===== src/rtl/debug_commit_queue.sv =====
// Commit-trace queue: captures up to two retiring register writes per cycle
// and hands them to a debug consumer in program order through a valid/ready head.
module debug_commit_queue #(
    parameter int          DEPTH  = 8,
    parameter logic [31:0] END_PC = 32'hbfc00100
) (
    input  logic                     clk,
    input  logic                     reset,
    input  logic [31:0]              wb_pc0,
    input  logic [31:0]              wb_pc1,
    input  logic [3:0]               wb_rf_wen0,
    input  logic [3:0]               wb_rf_wen1,
    input  logic [4:0]               wb_rf_wnum0,
    input  logic [4:0]               wb_rf_wnum1,
    input  logic [31:0]              wb_rf_wdata0,
    input  logic [31:0]              wb_rf_wdata1,
    output logic                     out_valid,
    input  logic                     out_ready,
    output logic [31:0]              out_pc,
    output logic [3:0]               out_wen,
    output logic [4:0]               out_wnum,
    output logic [31:0]              out_wdata,
    output logic                     stall_req,
    output logic [$clog2(DEPTH):0]   count,
    output logic                     overflow,
    output logic                     end_seen
);

    localparam int PTR_W = $clog2(DEPTH);
    localparam int CNT_W = PTR_W + 1;

    typedef struct packed {
        logic [31:0] pc;
        logic [3:0]  wen;
        logic [4:0]  wnum;
        logic [31:0] wdata;
    } entry_t;

    entry_t           mem_r [DEPTH];
    logic [PTR_W-1:0] wr_ptr_r;
    logic [PTR_W-1:0] rd_ptr_r;
    logic [CNT_W-1:0] count_r;
    logic             overflow_r;
    logic             end_seen_r;

    entry_t           slot0_s;
    entry_t           slot1_s;
    entry_t           head_s;
    logic [PTR_W-1:0] wr_ptr1_s;
    logic [CNT_W-1:0] space_s;
    logic [CNT_W-1:0] count_next_s;
    logic             q0_s;
    logic             q1_s;
    logic             pop_s;
    logic             push0_s;
    logic             push1_s;
    logic             drop_s;
    logic             end_hit_s;

    assign slot0_s = '{pc: wb_pc0, wen: wb_rf_wen0, wnum: wb_rf_wnum0, wdata: wb_rf_wdata0};
    assign slot1_s = '{pc: wb_pc1, wen: wb_rf_wen1, wnum: wb_rf_wnum1, wdata: wb_rf_wdata1};

    // Qualification, space accounting (a pop frees a slot in the same cycle) and push/drop decisions
    always_comb begin
        q0_s      = (|wb_rf_wen0) && (wb_rf_wnum0 != 5'd0) && !end_seen_r;
        q1_s      = (|wb_rf_wen1) && (wb_rf_wnum1 != 5'd0) && !end_seen_r;
        pop_s     = (count_r != {CNT_W{1'b0}}) && out_ready;
        space_s   = CNT_W'(DEPTH) - count_r + CNT_W'(pop_s);
        push0_s   = q0_s && (space_s != {CNT_W{1'b0}});
        if (push0_s) begin
            push1_s = q1_s && (space_s >= CNT_W'(2));
        end else begin
            push1_s = q1_s && (space_s != {CNT_W{1'b0}});
        end
        if (push0_s) begin
            wr_ptr1_s = wr_ptr_r + PTR_W'(1);
        end else begin
            wr_ptr1_s = wr_ptr_r;
        end
        drop_s       = (q0_s && !push0_s) || (q1_s && !push1_s);
        count_next_s = count_r + CNT_W'(push0_s) + CNT_W'(push1_s) - CNT_W'(pop_s);
        end_hit_s    = (wb_pc0 == END_PC) || (wb_pc1 == END_PC);
        if (count_r != {CNT_W{1'b0}}) begin
            head_s = mem_r[rd_ptr_r];
        end else begin
            head_s = '0;
        end
    end

    // Control state: pointers, occupancy and sticky status flags
    always_ff @(posedge clk) begin
        if (reset) begin
            wr_ptr_r   <= {PTR_W{1'b0}};
            rd_ptr_r   <= {PTR_W{1'b0}};
            count_r    <= {CNT_W{1'b0}};
            overflow_r <= 1'b0;
            end_seen_r <= 1'b0;
        end else begin
            wr_ptr_r   <= wr_ptr_r + PTR_W'(push0_s) + PTR_W'(push1_s);
            rd_ptr_r   <= rd_ptr_r + PTR_W'(pop_s);
            count_r    <= count_next_s;
            overflow_r <= overflow_r | drop_s;
            end_seen_r <= end_seen_r | end_hit_s;
        end
    end

    // Entry storage; contents need no reset because count gates every read
    always_ff @(posedge clk) begin
        if (!reset && push0_s) begin
            mem_r[wr_ptr_r] <= slot0_s;
        end
        if (!reset && push1_s) begin
            mem_r[wr_ptr1_s] <= slot1_s;
        end
    end

    assign out_valid = (count_r != {CNT_W{1'b0}});
    assign out_pc    = head_s.pc;
    assign out_wen   = head_s.wen;
    assign out_wnum  = head_s.wnum;
    assign out_wdata = head_s.wdata;
    assign stall_req = (CNT_W'(DEPTH) - count_r) < CNT_W'(2);
    assign count     = count_r;
    assign overflow  = overflow_r;
    assign end_seen  = end_seen_r;

endmodule


===== config.mk =====
export PLATFORM = asap7
export DESIGN_NAME = debug_commit_queue
export DESIGN_NICKNAME = d
export VERILOG_FILES = /design/src/rtl/debug_commit_queue.sv
export SDC_FILE = /design/constraint.sdc
export NUM_CORES = 1
export LEC_CHECK = 0
export ABC_AREA = 1
export BUFFER_PORTS_ARGS = -buffer_cell BUFx3_ASAP7_75t_R
export CORE_AREA = 1 1 42.1 42.3
export CORNER = BC
export CTS_CLUSTER_DIAMETER = 15
export DETAILED_ROUTE_END_ITERATION = 10
export DIE_AREA = 0 0 43.1 43.3
export PLACE_DENSITY_LB_ADDON = 0.12
export REMOVE_ABC_BUFFERS = 1
export SETUP_SLACK_MARGIN = 40.0
export SLEW_MARGIN = 20
export SYNTH_ARGS = -nofsm -noshare
export SYNTH_HDL_FRONTEND = slang
export SYNTH_SLANG_ARGS = --single-unit

===== constraint.sdc =====
# times in ps, capacitances in fF
create_clock -name clk -period 294 [get_ports clk]
set_input_delay 14.7 -clock clk [delete_from_list [all_inputs] [get_ports clk]]
set_output_delay 14.7 -clock clk [all_outputs]
set_load 3 [all_outputs]

Word level (Yosys, flattened, before mapping)
Memory sizes are Yosys's and may differ from the RTL's. A register that Yosys moved wholly into a read port is not among the register bits. Index checks and enable logic that the tools add are counted.

Register bits after elaboration: 12. RAM bits: 584. Memories kept: 1. Output and inout port bits: 81. Word-level logic and storage cells: 53.

Bitwise operators: 2. Equality and inequality tests: 2. Multiplexer cells: 8. Reductions and logical operators: 24. Magnitude comparators: 2. Add/sub/neg operators: 9.

Memories: mem_r (words 8, bits a word 73, read ports 1, clocked after Yosys merged registers in 1, write ports 2, RTL line 39) `entry_t mem_r [DEPTH];`.

Operators with widths (number): 73-bit two-way mux (1); 32-bit equality test, second input constant (2); 4-bit by 1-bit adder with 4-bit output (3); 1-bit logical AND (12); 5-bit nonzero test (2); 3-bit by 1-bit adder with 3-bit output (3); 4-bit nonzero test (2); 4-bit OR reduction (2); 3-bit two-way mux (2); 1-bit two-way mux (5); 4-bit by 2-bit greater-or-equal comparator with 1-bit output, second input constant (1); 1-bit zero test (4); 4-bit by 2-bit < comparator with 1-bit output, second input constant (1); 4-bit by 1-bit subtractor with 4-bit output (1); 4-bit subtractor, first input constant (1); 3-bit by 1-bit adder with 3-bit output, second input constant (1); 1-bit logical OR (2); 1-bit bitwise OR (2).

Logic depth before layout (Yosys ltp)
Gate-level depths: netlist of the first run.

Word-level depth: 10. Mapped depth: 18.

Worst setup path after synthesis of the first run
Ideal clock, no wire load.

Kind: register to register. Start point: register count_r[0], in the netlist count[0]. End point: memory mem_r[3][10] (netlist bit). Required time: 278.6 ps. Arrival time: 290.0 ps. Stages on the path, launching flop included: 18. Slack: -11.4 ps. Clock period less this slack: 305.4 ps. Buffers on the path: 4. Setup time: 15.4 ps. Path through: DFFHQNx1 > BUFx6f > INVx5 > NAND2x2 > NOR2x2 > INVx2 > AND2x4 > INVx2 > AOI21x1 > BUFx6f > NAND2x2 > XOR2x2 > NOR2x1 > NAND2x2 > BUFx12f > BUFx12f > NAND3x2 > NAND2x2.

RTL lines: start, declared (RTL line 42) `logic [CNT_W-1:0] count_r;`; start signal, assigned (RTL line 95) `count_r <= {CNT_W{1'b0}};`; start signal, assigned (RTL line 101) `count_r <= count_next_s;`; end, declared (RTL line 39).

==> results of run 1 <==
[layout make-up]
cell class,count,share of cell area
multi-input combinational,3872,0.523
sequential,596,0.216
timing repair buffer,1441,0.186
inverter,702,0.0394
clock buffer,65,0.0214
tap,381,0.0138
clock inverter,5,0.000543
timing repair inverter,1,0.000109
[layer usage]
| metal | track usage | vias to the layer above | routed length, um |
|---|---|---|---|
| M7 | 0 | - | 0 |
| M6 | 0 | 0 | 0 |
| M5 | 0.0152 | 0 | 337 |
| M4 | 0.0188 | 254 | 1400 |
| M3 | 0.270 | 2366 | 10300 |
| M2 | 0.305 | 29300 | 8270 |
| M1 | - | 20000 | - |
[tightest hold or removal path: cells and delay by family]
kind                   cells  cell delay (ps)
buffers and inverters      4               55
AND/OR/NAND/NOR            2               24
AO/OA/AOI/OAI              1                6
[cell usage after synthesis (3+ instances only)]
master	count	area, sq um
NAND2x1_ASAP7_75t_R	1373	120
AO21x1_ASAP7_75t_R	734	64.2
INVx1_ASAP7_75t_R	688	30.1
NAND3x1_ASAP7_75t_R	633	102
DFFHQNx1_ASAP7_75t_R	596	174
BUFx2_ASAP7_75t_R	451	32.9
AOI21x1_ASAP7_75t_R	388	45.3
OAI21x1_ASAP7_75t_R	302	35.2
AND2x2_ASAP7_75t_R	230	20.1
BUFx3_ASAP7_75t_R	109	9.54
AND3x1_ASAP7_75t_R	64	5.60
NOR2x1_ASAP7_75t_R	42	3.67
NAND2x2_ASAP7_75t_R	34	4.96
NAND3x2_ASAP7_75t_R	30	8.75
BUFx4f_ASAP7_75t_R	29	3.38
BUFx6f_ASAP7_75t_R	12	1.75
INVx2_ASAP7_75t_R	12	0.700
BUFx12f_ASAP7_75t_R	8	2.10
OR4x1_ASAP7_75t_R	8	0.816
OR5x1_ASAP7_75t_R	7	0.816
OA21x2_ASAP7_75t_R	6	0.612
NOR2x2_ASAP7_75t_R	4	0.583
FAx1_ASAP7_75t_R	3	0.612
XOR2x2_ASAP7_75t_R	3	0.481
[cell families (layout without fill, tap and decap cells)]
kind of cell,count (synthesis),in the layout,synth area share
adders and majority gates,3,3,0.000915
xor gates and xnor gates,5,5,0.00122
buffers and inverters,1311,2214,0.120
AOI/OAI and AO/OA,1431,1431,0.217
and+or+nand+nor,2433,2433,0.400
DFF,596,596,0.260
[repair_timing]
action	in CTS	in global routing
setup buffers	28	28
hold buffers	619	0
gates cloned	36	21
endpoints found under the setup margin	664	665
pin swaps	123	61
gates resized for setup	261	130
hold endpoints to repair	594	0
[sequential cells by signal (all words and copies together), names as in the netlist]
name / cells
wr_ptr_r: 3
overflow: 1
rd_ptr_r: 3
end_seen: 1
mem_r: 584
count: 4
[worst min-delay path by stage]
stage / from / to / slack, ps / depth (start not counted)
2_1_floorplan: reset / end_seen / 9 / 1
3_3_place_gp: wb_rf_wdata1[3] / mem_r[7][3] / 34 / 3
3_5_place_dp: wb_rf_wdata1[12] / mem_r[7][12] / 34 / 3
4_1_cts: wb_pc0[20] / mem_r[3][61] / 0.0006 / 7
5_1_grt: wb_pc1[26] / mem_r[2][67] / 4 / 7
6_report: wb_pc0[8] / mem_r[7][49] / 10 / 7
[power groups by stage]
stage                     combinational (mW)  sequential (mW)  clock (mW)
final                                   16.9             6.87        2.90
after global routing                    17.6             6.95        3.01
after CTS                               16.2             6.87        2.92
after detailed placement                15.2             6.98           0
after global placement                  15.1             6.99           0
after floorplan                         10.6             6.96           0
==> results, run 1 <==
- The flow ran to the end, but the final reports show violations.
- The checks that failed: setup timing.
- Synthesis instantiated 34 different standard cells from the library.
- Derived from the worst setup path, the maximum achievable clock frequency is 3010 MHz.
- The worst setup path endpoint is mem_r[1][25].
- Summing all placed instances gives a cell area of 708 sq um.
- Summing over every cut layer, the via total after detailed routing is 51,800.
- The die height is 43.3 um.
- Along the worst path, the maximum fanout reaches 14.
- The number of DRC markers after the initial detailed-route iteration is 608.
- The total die area is 1870 sq um.
- The critical path startpoint is count[0].
- Power spread over the standard cell area amounts to 33,200 nW/um^2.
- The total wire length is 20.3 mm.
- The total count of max-transition violations in the final report is 0.
- For the worst-skew pair, the clock arrives at the later sink with an insertion delay of 76 ps.
- The worst-case IR drop observed on VDD is 10.6 mV.
- The instance count of the mapped netlist is 5,779.
- Buffers inserted during clock tree synthesis total 38.
- The area growth from synthesis to layout is 20.3%.
- The worst pin sits at a relative slew slack of 0.385.
- In the layout the commonest cells are NAND2x1_ASAP7_75t_R (1,319), AO21x1_ASAP7_75t_R (732), INVx1_ASAP7_75t_R (684).
- 230 I/O pins were placed.
- For this design, the sink count on the clock tree is 596.
- The final hold violation count is 0.
- The count of TritonRoute iterations in the first routing pass is 4.
- The relative contribution of sequential cells to total power is 0.258.
- The delay contributed by the slowest stage of the critical path is 42 ps.
- The design draws 26.7 mW.
- The sequential share of the synthesized area is 0.260.
- The critical path crosses 18 cells after its start point.
- After detailed routing, the number of remaining DRC violations is 0.
- Across the routed clock network, the largest skew measured is 6.92 ps.
- The detail route stage leaves a number of antenna-violating nets equal to 0.
- The startpoint identified for the worst register-to-register timing path is count[0].
- For this run, the share of the core covered by cells in the final layout is 0.478.
- Entering global routing, the biggest net connects 48 pins.
- The number of antenna diodes in the final layout is 0.
- Synthesis inferred 596 register bits.
- Fill cells in the final layout number 8,951.
- Data on the critical path arrives at its endpoint at 399 ps.
- The switching part of the total is 0.445.
- The number of buffers between clock root and the deepest sink is 3.
- The average via count per standard cell is 7.34.
- The combinational group share of total power is 0.634.
- The transition time of the tightest slew-check pin is 197 ps.
- Setup slack on the critical path of the routed design comes to -37.8 ps.
- Once placement completed, the tool counted placed cells totaling 6,261.
- The number of nets at the end of the flow is 6,804.
- STA classifies the critical path startpoint as a register.
- The port buffer count is 229.
- The class of the most critical setup path is reg -> reg.
- Registers take 174 sq um.
- The pre-CTS setup slack is -24.3 ps.
- The family with the most delay on the worst path is buffers and inverters.
- The average routed wire per standard cell is 2.87 um.
- The setup slack of the most critical reg-to-reg path is -38 ps.
- The routability congestion estimate from global placement is 0.584.
- The number of buffers and inverters on the critical path is 7.
- The CTS tree is built.
- The starting density of the core is 0.397.
- The total negative slack for setup checks is -10,361 ps.
- In the synthesized netlist the async set-or-reset flop fraction comes to 0.
- In the final layout, the share of cells above drive strength 1 is 0.288.
- The root buffer cell chosen for the clock tree is BUFx8_ASAP7_75t_R.
- The clock transition at the register clock pins on the worst setup and hold paths after CTS is 14 ps.
- The minimum clock period is 332 ps.
- Setup repair after global routing could not meet its margin everywhere.
- The internal power of the cells totals 14.8 mW.
- Traced cell by cell, the critical path runs through BUFx6f > INVx5 > BUFx6f > OAI21x1 > NAND2x1 > OAI21x1 > BUFx3 > NAND2x2 > NAND2x1 > NOR2x2 > NAND2x2 > NOR2x2 > BUFx6f > BUFx12f > BUFx12f > NAND3x1 > NAND2x1 > NAND2x1.
- The share of total power dissipated in the clock network is 0.109.
- By instance count, the cell type seen most on the critical path is NAND2x1_ASAP7_75t_R.
- The most used flip-flop cell after synthesis is DFFHQNx1_ASAP7_75t_R.
- The total global-route track usage is 0.126.
- Summed over all cells, the static leakage comes to 580 nW.
- Counting cells, the worst reg-to-reg path comes to 18.
- In the final layout, the multi-input gates occupy 421 sq um.
- The initialized floorplan defines 152 standard-cell rows.
- After synthesis the cells add up to 669 sq um.
- The total overflow left after global routing is 0.
- The final number of setup-violating endpoints is 657.
- The depth of the CTS H-tree is 2.
- The via count of the first global-routing pass is 46,600.
- The average cell area after synthesis is 0.116 sq um.
- The library cell used most frequently in the layout, excluding fill and tap cells, is NAND2x1_ASAP7_75t_R.
- In this run the worst hold path is classified as in -> reg.
- Detailed placement ended at an HPWL of 13.6 mm.
- The wire length of the first global-routing pass is 28.9 mm.
- The count of synthesis-stage warnings from yosys is 1.
- The floorplan step defined a core boundary enclosing 1680 sq um.
- Across the run, the number of max-cap violations was 0.
- The floorplan step set the die width to 43.1 um.
- Dividing the final minimum period by the clock period gives 1.13.
- The worst hold-check slack is 10.1 ps.
- The analysis attributes to net switching a power of 11.9 mW.
- The capturing point of the worst reg2reg path is mem_r[1][25].
- The cell type of the slowest stage on the worst timing path is DFFHQNx1_ASAP7_75t_R.
- For the worst setup path, the data required time is 361 ps.
- The finished cells cover 805 sq um.
- For this run, the number of standard cells in the final layout without fillers is 7,063.
- The worst setup path is captured at a register.
No activity file was read; power rests on OpenSTA's default activity.
==> run 2: changes to the inputs <==
Clock period 294 ps to 380 ps, I/O delays scaled along.
==> results, run 2 (synthesized netlist as in run 1, its figures left out) <==
- Outcome: complete, no violations (was finished, violations left).
- The average routed wire per standard cell is 2.91 um (was 2.87 um).
- The class of the tightest hold or removal check is in -> reg (unchanged).
- The max-cap check violation count is 0 (unchanged).
- The number of buffers between clock root and the deepest sink is 3 (unchanged).
- The depth of the CTS H-tree is 2 (unchanged).
- The part of the power in the clock network came to 0.109 (about the same).
- The CTS sink count came to 596 (unchanged).
- The starting density of the core is 0.397 (unchanged).
- The number of DRC markers after the initial detailed-route iteration was 564 (was 608).
- The combinational group share of total power came to 0.623 (was 0.634).
- RSZ-0062 raised after global routing: true (unchanged).
- The end of the worst hold path is mem_r[7][32] (was mem_r[7][49]).
- The post-layout worst setup margin came to 2.47 ps (was -37.8 ps).
- The wire length of the first global-routing pass is 27.7 mm (was 28.9 mm).
- The number of placement rows is 152 (unchanged).
- The total die area came to 1870 sq um (unchanged).
- The nature of the critical path endpoint was a primary output (was register).
- Commonest cells after routing, fill and taps aside: NAND2x1_ASAP7_75t_R (1,348), BUFx2_ASAP7_75t_R (739), AO21x1_ASAP7_75t_R (734) (was NAND2x1_ASAP7_75t_R (1,319), AO21x1_ASAP7_75t_R (732), INVx1_ASAP7_75t_R (684)).
- The capturing point of the worst reg2reg path is mem_r[2][10] (was mem_r[1][25]).
- The biggest fanout along the worst timing path is 123 (was 14).
- The horizontal extent of the die is 43.1 um (unchanged).
- The worst-skew pair later-pin latency is 76 ps (about the same).
- The post-route non-filler standard cell count came to 6,913 (was 7,063).
- The cell depth of the worst flop-to-flop path came to 17 (was 18).
- The antenna diode count came to 0 (unchanged).
- The class of the most critical setup path was reg -> out (was reg -> reg).
- The post-route standard cell area excluding fillers was 783 sq um (was 805 sq um).
- The CTS buffer count is 38 (unchanged).
- The area overhead of the layout relative to synthesis is 17.0% (was 20.3%).
- The worst clock skew is 6.77 ps (was 6.92 ps).
- The number of remaining DRC errors is 0 (unchanged).
- The area after detailed placement is 679 sq um (was 708 sq um).
- The sum of internal, switching and leakage power came to 19.8 mW (was 26.7 mW).
- The internal power is 10.7 mW (was 14.8 mW).
- The number of nets at the end of the flow is 6,654 (was 6,804).
- The number of flip-flops in the largest register is 584 (unchanged).
- The relative contribution of sequential cells to total power came to 0.268 (was 0.258).
- The residual antenna-violating net count after detailed routing is 0 (unchanged).
- The fmax is 2650 MHz.
- The largest net degree at the start of global routing is 124 (was 48).
- The net switching power of the design is 9.08 mW (was 11.9 mW).
- The most common library cell in the layout ignoring fill and taps is NAND2x1_ASAP7_75t_R (unchanged).
- The total wire length was 20.1 mm (was 20.3 mm).
- The count of TritonRoute iterations in the first routing pass was 6 (was 4).
- The cell count of the worst hold path came to 7 (unchanged).
- The via count of the first global-routing pass is 46,100 (was 46,600).
- The overall overflow remaining after global route was 0 (unchanged).
- The detailed placement HPWL is 11.6 mm (was 13.6 mm).
- The arrival time reported for the critical path endpoint is 359 ps (was 399 ps).
- The register bank with the most flops is mem_r (unchanged).
- The vias after detailed routing came to 51,500 (was 51,800).
- The master cell of the clock root buffer is BUFx8_ASAP7_75t_R (unchanged).
- The worst hold-check slack is 10.2 ps (was 10.1 ps).
- The switching part of the total is 0.458 (was 0.445).
- The total global-route track usage is 0.120 (was 0.126).
- The startpoint of the most critical hold path is wb_rf_wnum1[0] (was wb_pc0[8]).
- The final number of setup-violating endpoints was 0 (was 657).
- The final hold violation count was 0 (unchanged).
- The total count of max-transition violations in the final report is 0 (unchanged).
- The port buffer count is 229 (unchanged).
- The maximum vdd drop is 13.4 mV (was 10.6 mV).
- The transition time of the tightest slew-check pin came to 282 ps (was 197 ps).
- The final critical-path share of the clock period is 0.994.
- The average via count per standard cell is 7.45 (was 7.34).
- The routability congestion estimate from global placement was 0.558 (was 0.584).
- The clock transition at the register clock pins on the worst setup and hold paths after CTS is 15 ps (was 14 ps).
- The leakage power of the design is 551 nW (was 580 nW).
- The share of layout cells above drive strength 1 came to 0.275 (was 0.288).
- The worst slew margin relative to its limit is 0.119 (was 0.385).
- The top-level port count came to 230 (unchanged).
- The pre-CTS setup slack is 24.0 ps (was -24.3 ps).
- The die height is 43.3 um (unchanged).
- The minimum clock period is 378 ps.
- The beginning of the worst register-to-register path is count[0] (unchanged).
- The total power density per cell area is 25,300 nW/um^2 (was 33,200 nW/um^2).
- The placeable core area is 1680 sq um (unchanged).
- The setup slack of the most critical reg-to-reg path is 23 ps (was -38 ps).
- The number of cells in the design after placement is 5,981 (was 6,261).
- The required time of the worst setup path is 361 ps (about the same).
- The element type at the critical path start is a register (unchanged).
- The CTS tree is built (unchanged).
==> run 2: final cells by class <==
class | instances | area [sq um]
timing repair inverter | 1 | 0.0875
clock buffer | 62 | 16.0
fill | 8852 | 901
timing repair buffer | 1289 | 123
tap | 381 | 11.1
inverter | 702 | 31.3
sequential | 596 | 174
clock inverter | 8 | 1.39
multi-input combinational | 3874 | 427
==> run 2: timing repair <==
action                                  4_1_cts  5_1_grt
pin swaps                                     2       91
gates resized for setup                      18      202
setup buffers                                 5       82
endpoints found under the setup margin      367      493
hold buffers                                736        0
hold endpoints to repair                    592        0
gates cloned                                  0       39
==> run 2: power by group through the flow <==
stage,sequential (mW),combinational [mW],clock [mW]
finish,5.32,12.4,2.15
global route,5.38,12.8,2.24
CTS,5.32,11.4,2.17
detailed placement,5.40,11.0,0
global placement,5.40,11.0,0
floorplan,5.45,9.22,0
==> run 2: how the worst max path moves through the flow <==
stage,start,endpoint,slack [ps]
2_1_floorplan,wr_ptr_r[0],mem_r[0][0],-2367
3_3_place_gp,count[0],mem_r[1][24],27
3_5_place_dp,count[0],mem_r[1][24],24
4_1_cts,count[0],mem_r[5][8],38
5_1_grt,rd_ptr_r[0],out_wnum[4],-0.2
6_report,rd_ptr_r[0],out_wnum[4],2
==> run 2: worst max-delay path, cell delays in order, from the launching register on <==
cell and delay [ps]:
DFFHQNx3_ASAP7_75t_R 53, BUFx3_ASAP7_75t_R 17, BUFx10_ASAP7_75t_R 19, AO21x1_ASAP7_75t_R 46, AO21x1_ASAP7_75t_R 19, AO21x1_ASAP7_75t_R 17
AOI21x1_ASAP7_75t_R 10, BUFx3_ASAP7_75t_R 18
==> run 2: metrics by stage <==
stage / util / setup TNS, ps
6_report: 0.465 / 0
3_3_place_gp: 0.403 / 0
4_1_cts: 0.446 / 0
2_1_floorplan: - / -1399910
5_1_grt: 0.465 / -0.159
3_5_place_dp: 0.403 / 0
==> run 2: routing by layer <==
layer	vias up	track usage	wire (um)
M2	29300	0.292	8280
M5	2	0.0143	310
M7	-	0	0
M1	19600	-	-
M4	231	0.0154	1420
M6	0	0	2
M3	2345	0.256	10100
==> run 3: changes to the inputs <==
Settings changed: REMOVE_ABC_BUFFERS 1 to unset.
==> results, run 3 (synthesized netlist as in run 1, its figures left out) <==
- The critical path startpoint is wr_ptr_r[0] (was rd_ptr_r[0]).
- The count of TritonRoute iterations in the first routing pass is 4 (was 6).
- The post-route standard cell area excluding fillers is 795 sq um (was 783 sq um).
- The total wire length is 20.0 mm (was 20.1 mm).
- The post-synthesis net count is 5,931.
- The area overhead of the layout relative to synthesis is 18.8% (was 17.0%).
- The master cell of the clock root buffer is BUFx8_ASAP7_75t_R (unchanged).
- The total power density per cell area came to 25,400 nW/um^2 (was 25,300 nW/um^2).
- The final critical-path share of the clock period is 1.01 (was 0.994).
- The area after detailed placement is 676 sq um (was 679 sq um).
- The port buffer count is 229 (unchanged).
- The worst slew margin relative to its limit is -0.661 (was 0.119).
- The average via count per standard cell is 7.41 (was 7.45).
- The fmax was 2600 MHz (was 2650 MHz).
- The capturing point of the worst reg2reg path is mem_r[4][50] (was mem_r[2][10]).
- The largest net degree at the start of global routing is 119 (was 124).
- The die height is 43.3 um (unchanged).
- The worst-skew pair later-pin latency is 79 ps (was 76 ps).
- The antenna diode count came to 0 (unchanged).
- The post-route non-filler standard cell count is 6,973 (was 6,913).
- The number of flip-flops in the largest register is 584 (unchanged).
- The nature of the critical path endpoint is a register (was primary output).
- The share of layout cells above drive strength 1 is 0.288 (was 0.275).
- The element type at the critical path start is a register (unchanged).
- The final reports fail on slew limit, setup timing.
- Worst-path cell chain: BUFx6f > NAND3x1 > OAI21x1 > NAND2x1 > NAND2x1 (was BUFx3 > BUFx10 > AO21x1 > AO21x1 > AO21x1 > AOI21x1 > BUFx3).
- The length of routed M4 wiring came to 1.46 mm (was 1.42 mm).
- The top-level port count is 230 (unchanged).
- The CTS sink count is 596 (unchanged).
- RSZ-0062 raised after global routing: true (unchanged).
- The minimum clock period is 385 ps (was 378 ps).
- The leakage power of the design came to 567 nW (was 551 nW).
- The total die area is 1870 sq um (unchanged).
- The number of nets at the end of the flow is 6,714 (was 6,654).
- The most common library cell in the layout ignoring fill and taps is NAND2x1_ASAP7_75t_R (unchanged).
- The via count of the first global-routing pass is 45,700 (was 46,100).
- The placeable core area was 1680 sq um (unchanged).
- The vias after detailed routing is 51,700 (was 51,500).
- The worst clock skew is 8.43 ps (was 6.77 ps).
- The total global-route track usage is 0.119 (was 0.120).
- The cell type of the slowest stage on the worst timing path is NAND3x1_ASAP7_75t_R (was DFFHQNx3_ASAP7_75t_R).
- The average routed wire per standard cell was 2.87 um (was 2.91 um).
- The delay contributed by the slowest stage of the critical path is 82 ps (was 53 ps).
- The CTS buffer count was 38 (unchanged).
- The number of cells in the design after placement was 5,978 (was 5,981).
- The wire length on M3 is 9.89 mm (was 10.1 mm).
- The depth of the CTS H-tree is 2 (unchanged).
- The max-cap check violation count was 0 (unchanged).
- The overall overflow remaining after global route was 0 (unchanged).
- The wire length of the first global-routing pass is 27.5 mm (was 27.7 mm).
- The biggest fanout along the worst timing path came to 72 (was 123).
- The routability congestion estimate from global placement is 0.568 (was 0.558).
- The arrival time reported for the critical path endpoint is 457 ps (was 359 ps).
- The detailed placement HPWL is 11.7 mm (was 11.6 mm).
- The post-layout worst setup margin is -5.27 ps (was 2.47 ps).
- The starting density of the core was 0.397 (unchanged).
- The CTS tree is built (unchanged).
- The maximum vdd drop was 12.2 mV (was 13.4 mV).
- The number of buffers between clock root and the deepest sink is 3 (unchanged).
- The final hold violation count is 0 (unchanged).
- The number of DRC markers after the initial detailed-route iteration is 593 (was 564).
- The clock transition at the register clock pins on the worst setup and hold paths after CTS is 13 ps (was 15 ps).
- The transition time of the tightest slew-check pin was 531 ps (was 282 ps).
- The total count of max-transition violations in the final report was 57 (was 0).
- The worst setup path endpoint is mem_r[4][50] (was out_wnum[4]).
- The number of placement rows is 152 (unchanged).
- The required time of the worst setup path came to 451 ps (was 361 ps).
- Commonest cells after routing, fill and taps aside: NAND2x1_ASAP7_75t_R (1,303), AO21x1_ASAP7_75t_R (734), BUFx2_ASAP7_75t_R (729) (was NAND2x1_ASAP7_75t_R (1,348), BUFx2_ASAP7_75t_R (739), AO21x1_ASAP7_75t_R (734)).
- The beginning of the worst register-to-register path was wr_ptr_r[0] (was count[0]).
- The final number of setup-violating endpoints is 14 (was 0).
- The horizontal extent of the die is 43.1 um (unchanged).
- The setup slack of the most critical reg-to-reg path came to -5 ps (was 23 ps).
- The family with the most delay on the worst path is simple AND/OR/NAND/NOR gates (was compound AO/OA/AOI/OAI gates).
- The residual antenna-violating net count after detailed routing is 0 (unchanged).
- The number of remaining DRC errors is 0 (unchanged).
- The class of the tightest hold or removal check is in -> reg (unchanged).
- The number of buffers and inverters on the critical path is 1 (was 3).
- The length of routed wiring on M2 is 8.28 mm (about the same).
- The cell depth of the worst flop-to-flop path is 5 (was 17).
- The cell count along the critical path was 5 (was 7).
- The register bank with the most flops is mem_r (unchanged).
- The class of the most critical setup path is reg -> reg (was reg -> out).
- Outcome: finished, violations left (was complete, no violations).
- The sum of internal, switching and leakage power was 20.2 mW (was 19.8 mW).
- The most prevalent standard cell on the critical path is NAND2x1_ASAP7_75t_R (was AO21x1_ASAP7_75t_R).
run 3: cell count changes in the layout (fill, tap and decap cells not counted), sizes merged:
cell / previous run / this run
BUF: 1351 / 1412
CKINVDC: 3 / 1
INV: 708 / 710
NOR2: 47 / 46
run 3: worst register-to-register path, stage by stage (launching register included):
cell and delay [ps]:
DFFHQNx3_ASAP7_75t_R 66, BUFx6f_ASAP7_75t_R 31, NAND3x1_ASAP7_75t_R 244, OAI21x1_ASAP7_75t_R 17, NAND2x1_ASAP7_75t_R 14, NAND2x1_ASAP7_75t_R 7
run 3: through the flow:
step,hold slack (ps),util,setup TNS [ps],setup slack (ps)
floorplan,37.2,-,0,74.6
global placement,38.2,0.402,0,1.25
detailed placement,38.6,0.402,-11.4,-1.95
CTS,0.166,0.444,0,40.2
global route,4.42,0.472,-2.93,-2.22
finish,9.78,0.472,-25.8,-5.27
run 3: worst min-delay path by stage:
stage,cells past startpoint,endpoint,slack [ps],startpoint
after floorplan,3,mem_r[2][39],37,wb_rf_wen1[2]
after global placement,3,mem_r[7][47],38,wb_pc1[6]
after detailed placement,3,mem_r[6][3],39,wb_rf_wdata1[3]
after CTS,7,mem_r[2][27],0.2,wb_rf_wdata1[27]
after global routing,7,mem_r[7][30],4,wb_rf_wdata1[30]
final,7,mem_r[2][29],10,wb_rf_wdata1[29]
run 3: layout make-up:
| cell class | count | area (sq um) |
|---|---|---|
| Clock buffer | 62 | 15.7 |
| Clock inverter | 8 | 0.831 |
| Fill cell | 8900 | 889 |
| Inverter | 702 | 31.4 |
| Multi-Input combinational cell | 3873 | 430 |
| Sequential cell | 596 | 174 |
| Tap cell | 381 | 11.1 |
| Timing Repair Buffer | 1350 | 132 |
| Timing Repair inverter | 1 | 0.117 |
run 3: repair_timing:
action / CTS / global route
endpoints found under the hold margin: 593 / 0
endpoints found under the setup margin: 651 / 602
pin swaps: 2 / 190
gates resized for setup: 34 / 427
gates cloned: 3 / 57
hold buffers: 722 / 0
setup buffers: 11 / 131
run 3: where the power goes:
group | total [mW] | internal, mW | switching [mW]
Clock | 2.11 | 1.15 | 0.960
Combinational | 12.8 | 5.20 | 7.56
Sequential | 5.32 | 4.66 | 0.661
run 3: per-layer routing:
| metal | share of wire | global-route usage |
|---|---|---|
| M2 | 0.41 | 0.294 |
| M3 | 0.49 | 0.249 |
| M4 | 0.073 | 0.0165 |
| M5 | 0.018 | 0.0145 |
| M6 | 0 | 0 |
| M7 | 0 | 0 |
